### src/rtl/dual_issue_sched.sv
// Issue scheduler for the head decoded pair: selects none/slot0/slot1/both each cycle,
// tracking load-use hazards per register and serialising privileged/trap instructions.
module dual_issue_sched #(
    parameter int LOAD_LAT = 2,
    parameter int NREG     = 32
) (
    input  logic       aclk,
    input  logic       areset,
    input  logic       flush,
    input  logic       pair_valid,
    input  logic       v0,
    input  logic       v1,
    input  logic       alu0,
    input  logic       alu1,
    input  logic       priv0,
    input  logic       priv1,
    input  logic       trap0,
    input  logic       trap1,
    input  logic       we0,
    input  logic       we1,
    input  logic       ld0,
    input  logic       ld1,
    input  logic [4:0] rd0,
    input  logic [4:0] rd1,
    input  logic [4:0] rj0,
    input  logic [4:0] rk0,
    input  logic [4:0] rj1,
    input  logic [4:0] rk1,
    input  logic       exe_allowin,
    input  logic       inflight_empty,
    input  logic       cmt_priv,
    output logic       issue0,
    output logic       issue1,
    output logic       pair_pop,
    output logic [1:0] sched_state
);

    // Handshake: a slot transfers to execute only in a cycle where it is issued and
    // exe_allowin is high; the pair transfers upstream in a cycle where pair_valid
    // and pair_pop are both high. Neither side may retract a request mid-cycle.

    typedef enum logic [1:0] {
        S_RUN    = 2'b00,
        S_DRAIN  = 2'b01,
        S_SERIAL = 2'b10
    } state_t;

    localparam logic [1:0] LAT = 2'(LOAD_LAT);

    state_t     state;
    state_t     state_nxt;
    logic       half;
    logic [1:0] cnt [NREG];

    logic [NREG-1:0] busy_v;
    logic [NREG-1:0] load_set;

    logic haz0;
    logic haz1;
    logic solo1;
    logic head_v;
    logic head_ser;
    logic head_haz;
    logic head_ok;
    logic head_issue;
    logic drain_req;
    logic raw01;
    logic dual_ok;
    logic iss0;
    logic iss1;
    logic pop;

    // Lane0 accepts every class, so the slot0 ALU flag carries no scheduling weight.
    logic unused_alu0;
    assign unused_alu0 = alu0;

    always_comb begin
        for (int r = 0; r < NREG; r++) begin
            busy_v[r] = (r != 0) && (cnt[r] != 2'd0);
        end
    end

    assign haz0 = busy_v[rj0] | busy_v[rk0];
    assign haz1 = busy_v[rj1] | busy_v[rk1];

    // Issue decision. The head slot is slot1 once slot0 has gone (half) or is absent.
    always_comb begin
        solo1      = half | ~v0;
        head_v     = solo1 ? v1 : v0;
        head_ser   = solo1 ? (priv1 | trap1) : (priv0 | trap0);
        head_haz   = solo1 ? haz1 : haz0;
        head_ok    = ~areset & ~flush & pair_valid & head_v & exe_allowin
                   & (state == S_RUN) & ~head_haz;
        head_issue = head_ok & (~head_ser | inflight_empty);
        drain_req  = head_ok & head_ser & ~inflight_empty;
        raw01      = we0 & (rd0 != 5'd0) & ((rd0 == rj1) | (rd0 == rk1) | (rd0 == rd1));
        dual_ok    = v1 & alu1 & ~priv1 & ~trap1 & ~priv0 & ~trap0 & ~haz1 & ~raw01;
        iss0       = head_issue & ~solo1;
        iss1       = (head_issue & solo1) | (iss0 & dual_ok);
        pop        = ~areset & ~flush & pair_valid & (solo1 | iss0) & (~v1 | iss1);
    end

    assign issue0      = iss0;
    assign issue1      = iss1;
    assign pair_pop    = pop;
    assign sched_state = state;

    always_ff @(posedge aclk or posedge areset) begin
        if (areset) begin
            state <= S_RUN;
        end else begin
            state <= state_nxt;
        end
    end

    always_comb begin
        state_nxt = state;
        case (state)
            S_RUN: begin
                if (drain_req) begin
                    state_nxt = S_DRAIN;
                end else if (head_issue && head_ser) begin
                    state_nxt = S_SERIAL;
                end
            end
            S_DRAIN: begin
                if (inflight_empty) begin
                    state_nxt = S_RUN;
                end
            end
            S_SERIAL: begin
                if (cmt_priv) begin
                    state_nxt = S_RUN;
                end
            end
            default: state_nxt = S_RUN;
        endcase
        if (flush) begin
            state_nxt = S_RUN;
        end
    end

    always_ff @(posedge aclk or posedge areset) begin
        if (areset) begin
            half <= 1'b0;
        end else if (flush || pop) begin
            half <= 1'b0;
        end else if (iss0 && v1 && !iss1) begin
            half <= 1'b1;
        end
    end

    // A newly issued load reloads its destination counter, overriding the decrement.
    always_comb begin
        for (int r = 0; r < NREG; r++) begin
            load_set[r] = (r != 0)
                        && ((iss0 & ld0 & we0 & (rd0 == 5'(r)))
                         || (iss1 & ld1 & we1 & (rd1 == 5'(r))));
        end
    end

    always_ff @(posedge aclk or posedge areset) begin
        if (areset) begin
            for (int r = 0; r < NREG; r++) begin
                cnt[r] <= 2'd0;
            end
        end else begin
            for (int r = 0; r < NREG; r++) begin
                if (flush) begin
                    cnt[r] <= 2'd0;
                end else if (load_set[r]) begin
                    cnt[r] <= LAT;
                end else if (cnt[r] != 2'd0) begin
                    cnt[r] <= cnt[r] - 2'd1;
                end
            end
        end
    end

endmodule
### config.mk
export PLATFORM = ihp-sg13g2
export DESIGN_NAME = dual_issue_sched
export DESIGN_NICKNAME = d
export VERILOG_FILES = /design/src/rtl/dual_issue_sched.sv
export SDC_FILE = /design/constraint.sdc
export NUM_CORES = 1
export LEC_CHECK = 0
export BUFFER_PORTS_ARGS = -buffer_cell sg13g2_buf_2
export CAP_MARGIN = 20
export CELL_PAD_IN_SITES_DETAIL_PLACEMENT = 0
export CELL_PAD_IN_SITES_GLOBAL_PLACEMENT = 1
export CORE_MARGIN = 22
export CORE_UTILIZATION = 45
export DETAILED_ROUTE_END_ITERATION = 12
export HOLD_SLACK_MARGIN = 0.03
export PLACE_DENSITY = 0.85
export SYNTH_ARGS = -nofsm -noshare
export SYNTH_HDL_FRONTEND = slang
export SYNTH_SLANG_ARGS = --single-unit
### constraint.sdc
create_clock -name aclk -period 1.8 [get_ports aclk]
set_input_delay 0.18 -clock aclk [delete_from_list [all_inputs] [get_ports aclk]]
set_output_delay 0.18 -clock aclk [all_outputs]
set_load 0.01 [all_outputs]
# After elaboration in Yosys (flattened, before gate mapping)
# Cells that the tools add are included.
# W data, S select, Z words.
[totals] out_inout_bits=5 word_cells=466 inputBits=49 reg_bits=65
[classes] n_reduce_logical=102 n_mux=112 eq_ne=70 n_bitwise=114 addsub=31 n_lt_le_gt_ge=4
[op_table] cell="$mux W2" n=98
[op_table] cell="$eq A5 B5 Y1 const B" n=32
[op_table] cell="$reduce_bool A3 Y1" n=31
[op_table] cell="$and A1 B1 Y1" n=89
[op_table] cell="$eq A5 B4 Y1 const B" n=16
[op_table] cell="$reduce_bool A2 Y1" n=32
[op_table] cell="$sub A2 B1 Y2 const B" n=31
[op_table] cell="$eq A5 B3 Y1 const B" n=8
[op_table] cell="$logic_or A1 B1 Y1" n=32
[op_table] cell="$lt A5 B6 Y1 const B" n=4
[op_table] cell="$bmux W1 S5" n=4
[op_table] cell="$eq A5 B2 Y1 const B" n=4
[op_table] cell="$eq A5 B5 Y1" n=3
[op_table] cell="$not A1 Y1" n=14
[op_table] cell="$or A1 B1 Y1" n=11
[op_table] cell="$eq A5 B1 Y1 const B" n=2
[op_table] cell="$mux W1" n=9
[op_table] cell="$ne A3 B3 Y1 const B" n=2
[op_table] cell="$pmux W2 S3" n=1
[op_table] cell="$reduce_bool A5 Y1" n=1
[op_table] cell="$ne A4 B3 Y1 const B" n=1
[op_table] cell="$logic_and A1 B1 Y1" n=3
[op_table] cell="$reduce_and A3 Y1" n=1
[op_table] cell="$eq A2 B1 Y1 const B" n=1
[op_table] cell="3 further kinds" n=3

# Logic depth before layout (Yosys ltp)
# Gate-level depths: netlist (run 1).
[depth] ltp_word=17 ltp_mapped=12

# Worst setup path after synthesis (run 1)
# No wires, ideal clock.
[synth_path] path_kind="input-to-reg" startpoint="in rk0[0]" endpoint="reg cnt[36] (netlist name)" arrival_ns=1.518 slack_ns=0.165 path_stages=11 setup_ns=0.118 path_cell_list="buf_2 -> mux4_1 -> mux2_1 -> a21oi_1 -> a21oi_1 -> buf_8 -> o21ai_1 -> buf_8 -> buf_8 -> nand4_1 -> and2_1"
[synth_between] elab_chain_cells=16 word_cells_on_any_way=21 classes_between="mux (5); bitwise (14); reduce/logical (2)"
[synth_lines] item="from (decl)" line_no="26" text="input logic [4:0] rk0,"
[synth_lines] item="$bmux W1 S5 *" line_no="83" text="assign haz0 = busy_v[rj0] | busy_v[rk0];"
[synth_lines] item="$mux W1 (implied by the code) *" line_no="83"
[synth_lines] item="$or A1 B1 Y1 *" line_no="83"
[synth_lines] item="$mux W1 *" line_no="91" text="head_haz = solo1 ? haz1 : haz0;"
[synth_lines] item="$not A1 Y1 *" line_no="93" text="& (state == S_RUN) & ~head_haz;"
[synth_lines] item="$and A1 B1 Y1 *" line_no="93"
[synth_lines] item="$and A1 B1 Y1 *" line_no="94" text="head_issue = head_ok & (~head_ser | inflight_empty);"
[synth_lines] item="$and A1 B1 Y1" line_no="98" text="iss0 = head_issue & ~solo1;"
[synth_lines] item="$and A1 B1 Y1" line_no="99" text="iss1 = (head_issue & solo1) | (iss0 & dual_ok);"
[synth_lines] item="$or A1 B1 Y1" line_no="99"
[synth_lines] item="$and A1 B1 Y1 (3 in series)" line_no="158" text="|| (iss1 & ld1 & we1 & (rd1 == 5'(r))));"
[synth_lines] item="$logic_or A1 B1 Y1 *" line_no="158"
[synth_lines] item="$mux W2" line_no="171" text="end else if (load_set[r]) begin"
[synth_lines] item="$mux W2" line_no="169" text="if (flush) begin"
[synth_lines] item="to (signal, indexed assignment)" line_no="174" text="cnt[r] <= cnt[r] - 2'd1;"
[synth_lines] item="to (decl)" line_no="53" text="logic [1:0] cnt [NREG];"
# Mark *: on every way between the ends. The rest lies on a longest branch, timed or not. The select of a mux whose other input is x is not followed.
# A chain may end at the register's enable or synchronous reset.

# Final worst setup path (run 1)
[layout_path] startpoint="reg cnt[20] (netlist name)" endpoint="reg cnt[14] (netlist name)"
[layout_between] elab_chain_cells=17 word_cells_on_any_way=32 classes_between="mux (11); bitwise (18); reduce/logical (3)"
[layout_lines] item="$reduce_bool A2 Y1 *" line_no="79" text="busy_v[r] = (r != 0) && (cnt[r] != 2'd0);"
[layout_lines] item="$bmux W1 S5 (on tied branches)" line_no="83, 84"
[layout_lines] item="$mux W1 (on tied branches)" line_no="83, 84"
[layout_lines] item="$or A1 B1 Y1 (on tied branches)" line_no="83, 84"
[layout_lines] item="$mux W1" line_no="91"
[layout_lines] item="$not A1 Y1" line_no="93"
[layout_lines] item="$and A1 B1 Y1" line_no="93"
[layout_lines] item="$and A1 B1 Y1" line_no="94"
[layout_lines] item="$and A1 B1 Y1" line_no="98"
[layout_lines] item="$and A1 B1 Y1" line_no="99"
[layout_lines] item="$or A1 B1 Y1" line_no="99"
[layout_lines] item="$and A1 B1 Y1 (3 in series)" line_no="158"
[layout_lines] item="$logic_or A1 B1 Y1 *" line_no="158"
[layout_lines] item="$mux W2" line_no="171"
[layout_lines] item="$mux W2" line_no="169"
# Marked as above.

==> reports/summary.txt, run 1 <==
Placement row count -> 38
Register area share after synthesis -> 32.98%
Slew HR -> 87.88%
Final worst setup slack -> -0.2045 ns
Max layer used -> Metal5
Hold Path Class -> in -> reg
Final period utilization -> 111.4%
Critical path data required time -> 1.98 ns
Post-synth top area cell -> dfrbpq_1
Leakage -> 663.6 nW
CP startpoint -> cnt[20]
Cts bufs inserted -> 17
Slowest stage cell on the critical path -> mux4_1
Global route overflow -> 0
Final hold vios -> 0
WHS Path Cells -> 3
Die area -> 0.03629 mm²
Routed len/inst -> 30.80 µm
WL Metal4 -> 1605 µm
DRC viols -> 0
Cell Pwr Density -> 368.3 mW/mm²
Routed via count -> 5530
Comb power frac -> 9.9%
Gate Count Post-Synth -> 637
Share of cells above drive strength 1 -> 20.89%
Tapcells -> 0
Crit start category -> register
N_diodes -> 0
Buffers on Ports -> 52
Final setup fails -> 55
Mapped Avg Cell Area -> 15.16 µm²
P_sw -> 0.7890 mW
Max Clk Rate -> 0.4989 GHz
Die X-Extent -> 190.5 µm
Total clock sinks -> 65
Antenna viol nets, final -> 0
Max Cap Viol -> 0
Max VDD drop -> 14.21 mV
Total global-route track usage -> 9.153%
Run status -> complete, but fails checks
Largest fanout on the critical path -> 8
Worst-path clk slew -> 0.03 ns
GP Congestion -> 0.5147
Slew @ Worst Pin -> 0.3038 ns
Initial DRC Count -> 467
Synthesized net count -> 686
Total design power -> 4.303 mW
Synth top area share -> 32.98%
RSZ-0062 raised after global routing -> yes
Detailed placement HPWL -> 19600 µm
Int Pwr -> 3.514 mW
Fin. max-slew vios -> 0
Wire length on Metal2 -> 12340 µm
Worst clock skew -> 0.007205 ns
Pins over their fanout limit -> 1
Clk buf depth -> 2
First-pass GRT wire length -> 37550 µm
Most frequent cell after synthesis -> dfrbpq_1
Netlist cell types -> 39
Die Height -> 190.5 µm
Initial Util -> 45.93%
Vias per inst -> 6.836
Arrival @ worst endpoint -> 2.19 ns
FF-to-FF Start -> cnt[20]
Clk network pwr share -> 44.6%
Top post-synthesis cells by area -> dfrbpq_1 33%, mux4_1 7.9%, a21oi_1 4.9%
Post-synthesis cell area -> 0.009658 mm²
Initial antenna violation count -> 0
Tmin final -> 2.004 ns
Worst reg2reg path depth -> 13
Latest clock arrival within the worst-skew pair -> 0.30 ns
Most used DFF post-synth -> dfrbpq_1
Vias in the first global route -> 5390
Post-route cell area -> 0.01168 mm²
Routed WL -> 24910 µm
Hold_sp -> v1
CP endpoint kind -> register
Synthesized flop and latch total -> 65
IO Count -> 54
Kind of critical path -> reg -> reg
Crit-path cells -> or2_2 > mux4_1 > mux2_1 > a22oi_1 > nand3_1 > o21ai_1 > buf_8 > buf_1 > buf_8 > buf_16 > buf_16 > nand4_1 > and3_1
# nets final -> 845
Sequential share of power -> 45.5%
P&R area growth vs syn -> 20.98%
Synth cell count leaders -> 65 x dfrbpq_1, 52 x a21oi_1, 51 x nor2_1, 44 x nand2_1, 42 x nor3_1
CTS tree -> built
Failing checks -> max-fanout violations, negative setup slack
Max incr delay on CP -> 0.20 ns
First-pass DRT Iterations -> 4
Clock root cell -> buf_8
Sw Ratio -> 18.34%
Synthesis Warnings -> 1
Placement Cell Area -> 0.01031 mm²
Pin count of the biggest net entering global routing -> 17
Core ar. -> 0.02103 mm²
H-Tree Depth -> 4
Metal3 WL -> 10940 µm
==> power by group through the flow <==
stage | clock [mW] | combinational [mW] | sequential [mW]
after global routing | 2.00 | 0.452 | 1.96
after global placement | 0 | 0.360 | 1.97
after detailed placement | 0 | 0.371 | 1.97
final | 1.92 | 0.428 | 1.96
after CTS | 1.94 | 0.401 | 1.96
after floorplan | 0 | 0.284 | 1.98
==> flip-flops by register name (all words and copies together) (netlist names) <==
name	cells
cnt	62
half	1
sched_state	2
==> layout by cell type (no fill, tap or decap), types with 2 or more instances in the layout <==
cell type and instances:
a22oi_1 38, nor2_2 18, or3_1 2, a221oi_1 10, buf_1 104, mux2_1 10, buf_8 16, xnor2_1 2
nor2_1 41, nor3_2 12, a21oi_2 4, mux4_1 20, a21oi_1 48, xor2_1 13, nand3b_1 3, buf_4 4
or4_1 6, nand2_2 3, or2_2 8, o21ai_1 23, nand4_1 26, inv_1 44, a21o_1 7, nand2_1 44
nor3_1 39, dfrbpq_2 14, buf_16 19, dfrbpq_1 51, or2_1 12, and2_1 24, and3_1 23, nand2b_1 13
nand3_1 9, nor4_1 3, nor2b_1 23, buf_2 66
==> routing by layer <==
metal / global-route usage [%] / up-vias
Metal5: 0 / -
Metal4: 0.5684 / 6
Metal3: 14.24 / 240
Metal2: 22.86 / 2601
Metal1: - / 2683
==> worst max-delay path, delay by kind of cell (launching register included) <==
kind / cells / cell delay [ns]
simple gates: 4 / 0.64
buf+inv: 5 / 0.42
compound gates: 2 / 0.33
mux: 2 / 0.32
flops: 1 / 0.17
==> area by class of cell <==
type	instances	area (µm²)
clock buffer	17	749.3
sequential	65	3210
timing repair buffer	193	1918
clock inverter	15	81.65
multi-input combinational	488	5550
inverter	31	176.0
fill	1147	9344
==> through the flow <==
step | instances | util, % | hold WS (ns) | TNS, ns | setup slack [ns]
after CTS | 797 | 54.51 | 0.08299 | -5.748 | -0.2083
after global placement | 746 | 49.04 | 0.2991 | -0.4823 | -0.07235
after global routing | 809 | 55.57 | 0.1160 | -12.18 | -0.3096
after floorplan | 637 | - | 0.2327 | 0 | 0.1648
after detailed placement | 746 | 49.04 | 0.3077 | -1.844 | -0.08877
final | 809 | 55.57 | 0.1257 | -7.085 | -0.2045
==> what timing repair did <==
action,4_1_cts,5_1_grt
setup endpoints to repair,27,62
pin swaps,32,24
setup buffers,19,19
hold endpoints to repair,1,0
resized for setup,23,33
hold buffers,1,0
==> worst paths after layout <==
kind,to,slack [ns]
setup reg to reg,cnt[14],-0.20
max in group asynchronous,cnt[20],1.02
setup / recovery,cnt[14],-0.20
hold / removal,half,0.13
hold reg to reg,sched_state[1],0.32
min in group asynchronous,sched_state[1],0.30
==> cells by family after synthesis <==
kind of cell,count (synthesis),synth area share [%]
AND/OR/NAND/NOR,312,30.65
AO/OA/AOI/OAI,130,13.74
buffers and inverters,84,10.41
flip-flops,65,32.98
multiplexers,31,9.977
XOR/XNOR,15,2.255
Note: power is estimated with default switching activity, not from simulation.
==> inputs of run 2 (changes only) <==
- RECOVER_POWER: not set -> 100
==> run 2 against run 1 <==
The run still ends with max-fanout violations, negative setup slack unresolved; first-iteration DRC count fell by 2.8%; power about the same; via count down 0.72%; sequential share of layout area about the same; critical path depth unchanged; clock power hardly changed; combinational power about the same; final cell count unchanged; global-route usage did not move; cell area barely moved.
==> reports/summary.txt, run 2 (synthesized netlist as in run 1, its figures left out) <==
H-Tree Depth -> 4
Fill cell count -> 1149
Largest Register -> cnt
Sequential share of power -> 45.4%
Die area -> 0.03629 mm²
Tmin final -> 1.995 ns
Most common cell after layout, fill and taps aside -> buf_1
Metal3 WL -> 10960 µm
Largest fanout on the critical path -> 8
FF-to-FF Start -> cnt[20]
Placement Cell Area -> 0.01031 mm²
Post-layout util -> 55.51%
Slew @ Worst Pin -> 0.3101 ns
Clk network pwr share -> 44.6%
Max VDD drop -> 14.27 mV
Fin. max-slew vios -> 0
Final setup fails -> 56
Worst-path clk slew -> 0.03 ns
IO Count -> 54
DRC viols -> 0
Clk buf depth -> 2
Critical path data required time -> 1.98 ns
Total global-route track usage -> 9.153%
Vias per inst -> 6.786
Max Cap Viol -> 0
Comb power frac -> 9.9%
Die Height -> 190.5 µm
Routed via count -> 5490
Placement row count -> 38
Final hold vios -> 0
Detailed placement HPWL -> 19600 µm
N_diodes -> 0
First-pass GRT wire length -> 37550 µm
CTS tree -> built
Most frequent cells in the layout -> 110 x buf_1, 60 x buf_2, 51 x dfrbpq_1
Routed WL -> 24920 µm
Final worst setup slack -> -0.1948 ns
Hold_sp -> cmt_priv
Int Pwr -> 3.513 mW
# nets final -> 845
Post-route cell area -> 0.01167 mm²
Worst clock skew -> 0.008033 ns
P_sw -> 0.7931 mW
Clock root cell -> buf_8
Cell Pwr Density -> 368.9 mW/mm²
GP Congestion -> 0.5147
Routed len/inst -> 30.80 µm
Max reg flops -> 62
Run status -> complete, but fails checks
Share of cells above drive strength 1 -> 20.15%
Cts bufs inserted -> 17
First-pass DRT Iterations -> 4
Latest clock arrival within the worst-skew pair -> 0.30 ns
Pins over their fanout limit -> 1
Crit start category -> register
Initial antenna violation count -> 0
Core ar. -> 0.02103 mm²
Vias in the first global route -> 5390
CP startpoint -> cnt[20]
Initial DRC Count -> 454
Kind of critical path -> reg -> reg
Slew HR -> 87.63%
Max Clk Rate -> 0.5013 GHz
Total clock sinks -> 65
WL Metal4 -> 1652 µm
Global route overflow -> 0
Initial Util -> 45.93%
Leakage -> 664.0 nW
CP endpoint kind -> register
Pin count of the biggest net entering global routing -> 17
Tapcells -> 0
Final period utilization -> 110.8%
Wire length on Metal2 -> 12310 µm
Antenna viol nets, final -> 0
P&R area growth vs syn -> 20.87%
Arrival @ worst endpoint -> 2.18 ns
RSZ-0062 raised after global routing -> yes
Die X-Extent -> 190.5 µm
Sw Ratio -> 18.42%
Hold Path Class -> in -> reg
Failing checks -> max-fanout violations, negative setup slack
Buffers on Ports -> 52
run 2: power by group through the flow:
stage	Sequential (mW)	Clock, mW	Combinational, mW
floorplan	1.98	0	0.284
global placement	1.97	0	0.360
detailed placement	1.97	0	0.371
CTS	1.96	1.94	0.401
global route	1.96	2.00	0.451
finish	1.96	1.92	0.427
run 2: area by class of cell:
type	instances	area [µm²]	area share, %
repair buffers	193	1907	16.34
multi-input cells	488	5550	47.54
clock inverters	15	81.65	0.6994
inverters	31	176.0	1.508
clock buffers	17	749.3	6.419
flip-flops and latches	65	3210	27.49
run 2: path summary, 6_finish.rpt:
check,end,slack (ns),cells after the start
worst max register to register,cnt[14],-0.19,13
worst max-delay path,cnt[14],-0.19,13
max in group asynchronous,cnt[20],0.95,4
min in group asynchronous,sched_state[1],0.29,2
worst min register to register,sched_state[1],0.32,2
worst min-delay path,sched_state[1],0.12,4
run 2: worst max-delay path, cell delays in order (launching register included):
cell and delay (ns):
dfrbpq_1 0.17, or2_2 0.18, mux4_1 0.20, mux2_1 0.12, a22oi_1 0.16, nand3_1 0.14
o21ai_1 0.17, buf_8 0.11, buf_1 0.09, buf_8 0.08, buf_16 0.07, buf_16 0.07
nand4_1 0.17, and3_1 0.14
run 2: metrics by stage:
| stage | setup TNS, ns | hold slack (ns) | worst slack, ns | total power, mW | cells |
|---|---|---|---|---|---|
| final | -6.916 | 0.1211 | -0.1948 | 4.307 | 809 |
| after global routing | -12.24 | 0.1160 | -0.3096 | 4.410 | 809 |
| after CTS | -5.748 | 0.08299 | -0.2083 | 4.297 | 797 |
| after detailed placement | -1.844 | 0.3077 | -0.08877 | 2.344 | 746 |
| after global placement | -0.4823 | 0.2991 | -0.07235 | 2.333 | 746 |
| after floorplan | 0 | 0.2327 | 0.1648 | 2.260 | 637 |
run 2: what timing repair did:
item                                    in CTS  in global routing
setup buffers                               19                 19
pin swaps                                   32                 24
resized for setup                           23                 33
endpoints found under the setup margin      27                 62
hold buffers                                 1                  0
hold endpoints to repair                     1                  0
run 2: routing by layer:
| metal | part of all wire [%] | up-vias | GRT usage (%) |
|---|---|---|---|
| Metal4 | 6.6 | 0 | 0.5684 |
| Metal5 | 0 | - | 0 |
| Metal2 | 49 | 2571 | 22.86 |
| Metal3 | 44 | 236 | 14.24 |
| Metal1 | - | 2683 | - |
==> inputs of run 3 (changes only) <==
- CORE_UTILIZATION: 45 -> 52
- PLACE_DENSITY: 0.85 -> 0.95
- clock period: 1.8 -> 2.4 ns (I/O delays scaled with it)
==> run 3 against run 2 <==
The run ends with max-fanout violations unresolved; critical path depth decreased by 4; core utilization increased by 0.62 points; die area decreased by 10%; sequential share of layout area increased by 4.1 points; clock skew decreased by 0.00097 ns; global-route usage decreased by 0.15 points; combinational power decreased by 40%; sequential power decreased by 26%; via count decreased by 5.7%; hold slack about the same; critical endpoint is now pair_pop; largest cell class unchanged; largest power group unchanged.
==> reports/summary.txt, run 3 (synthesized netlist as in run 1, its figures left out) <==
CP endpoint kind -> output port
Antenna viol nets, final -> 0
Detailed placement HPWL -> 17910 µm
Die area -> 0.03250 mm²
Sequential share of power -> 56.6%
Flop2flop setup slack -> 0.25 ns
Metal3 WL -> 9356 µm
Tapcells -> 0
Vias per inst -> 7.239
Initial antenna violation count -> 0
Share of cells above drive strength 1 -> 13.01%
Max incr delay on CP -> 0.25 ns
N_diodes -> 0
Sw Ratio -> 19.03%
Int Pwr -> 2.094 mW
Core ar. -> 0.01797 mm²
Worst clock skew -> 0.007065 ns
Slew @ Worst Pin -> 0.5840 ns
GP Congestion -> 0.5274
Hold Path Class -> in -> reg
Total clock sinks -> 65
Initial Util -> 53.74%
Crit start category -> register
Fin. max-slew vios -> 0
Routed WL -> 21990 µm
Register Area -> 0.003184 mm²
Resized cells post-CTS -> 0
Setup_tns -> 0 ns
Critical path data required time -> 2.16 ns
Global route overflow -> 0
First-pass DRT Iterations -> 6
DRC viols -> 0
Final setup fails -> 0
Final hold vios -> 0
Most common cell after layout, fill and taps aside -> dfrbpq_1
Clk network pwr share -> 33.4%
Failing checks -> max-fanout violations
Max Cap Viol -> 0
Crit-path cells -> or2_1 > a221oi_1 > a21oi_1 > o21ai_1 > a221oi_1 > nor3_1 > nand2_2 > a21oi_1 > buf_1
WL Metal4 -> 2014 µm
FF-to-FF Start -> cnt[12]
CTS tree -> built
Tmin final -> 2.179 ns
Routed len/inst -> 30.75 µm
First-pass GRT wire length -> 33960 µm
Latest clock arrival within the worst-skew pair -> 0.34 ns
H-Tree Depth -> 4
Pin count of the biggest net entering global routing -> 17
Leakage -> 536.8 nW
Max VDD drop -> 4.318 mV
Final period utilization -> 90.80%
Initial DRC Count -> 361
Slew HR -> 76.71%
Total design power -> 2.587 mW
Fill cell count -> 1011
Pins over their fanout limit -> 1
Routed via count -> 5176
Comb power frac -> 10.0%
Clk buf depth -> 2
Wire length on Metal2 -> 10510 µm
Largest Register -> cnt
Run status -> complete, but fails checks
RSZ-0062 raised after global routing -> no
Buf/Inv on CP -> 1
Clock root cell -> buf_4
P&R area growth vs syn -> 4.453%
Arrival @ worst endpoint -> 1.94 ns
Cts bufs inserted -> 17
Placement row count -> 35
# nets final -> 751
Die X-Extent -> 180.3 µm
Buffers on Ports -> 52
Worst-path clk slew -> 0.03 ns
CP startpoint -> cnt[58]
Vias in the first global route -> 5020
Kind of critical path -> reg -> out
Top Family by Delay on Critical Path -> compound AO/OA/AOI/OAI gates
Max reg flops -> 62
Max Clk Rate -> 0.4589 GHz
Most frequent cells in the layout -> 65 x dfrbpq_1, 52 x a21oi_1, 51 x nor2_1
IO Count -> 54
Largest fanout on the critical path -> 4
Die Height -> 180.3 µm
Slowest stage cell on the critical path -> a221oi_1
Cell Pwr Density -> 256.4 mW/mm²
Multi-input logic area -> 0.005438 mm²
Total global-route track usage -> 9.003%
P_sw -> 0.4922 mW
Hold_sp -> v1
[run 3: path summary, 6_finish.rpt]
kind / cells past startpoint / endpoint
setup / recovery: 9 / pair_pop
hold / removal: 3 / half
setup reg to reg: 11 / cnt[1]
hold reg to reg: 2 / sched_state[1]
max in group asynchronous: 4 / cnt[18]
min in group asynchronous: 2 / sched_state[0]
[run 3: stage by stage]
| stage | cells | cell area, µm² | utilization, % | hold slack [ns] | setup slack (ns) |
|---|---|---|---|---|---|
| floorplan | 637 | 9658 | - | 0.2857 | 0.6844 |
| global placement | 681 | 9633 | 53.60 | 0.2932 | 0.2481 |
| detailed placement | 681 | 9633 | 53.60 | 0.3096 | 0.2341 |
| CTS | 714 | 10120 | 56.33 | 0.09313 | 0.1024 |
| global route | 715 | 10090 | 56.13 | 0.1118 | 0.03260 |
| finish | 715 | 10090 | 56.13 | 0.1214 | 0.2208 |
[run 3: area by class of cell]
| type | count | area share (%) |
|---|---|---|
| clock buffer | 17 | 3.885 |
| clock inverter | 15 | 0.8093 |
| inverter | 31 | 1.745 |
| multi-input combinational | 488 | 53.90 |
| sequential | 65 | 31.56 |
| timing repair buffer | 99 | 8.093 |
[run 3: tightest hold or removal path, delay by kind of cell]
kind / cells / cell delay [ns]
AOI/OAI and AO/OA: 1 / 0.05
buffers and inverters: 1 / 0.09
and+or+nand+nor: 1 / 0.05
[run 3: routing by layer]
| metal | part of all wire, % | vias up | global-route usage, % |
|---|---|---|---|
| Metal1 | - | 2498 | - |
| Metal2 | 48 | 2402 | 22.32 |
| Metal3 | 43 | 264 | 13.57 |
| Metal4 | 9.2 | 12 | 1.301 |
| Metal5 | 0.50 | - | 0 |
[run 3: power by group through the flow]
stage / registers [mW] / clock network (mW) / logic (mW)
floorplan: 1.48 / 0 / 0.213
global placement: 1.48 / 0 / 0.247
detailed placement: 1.48 / 0 / 0.253
CTS: 1.46 / 0.870 / 0.255
global route: 1.46 / 0.915 / 0.275
finish: 1.46 / 0.864 / 0.258
[run 3: timing repair]
item	in CTS	in global routing
setup endpoints to repair	0	2
hold endpoints to repair	1	0
hold buffers	1	0
setup buffers	0	1
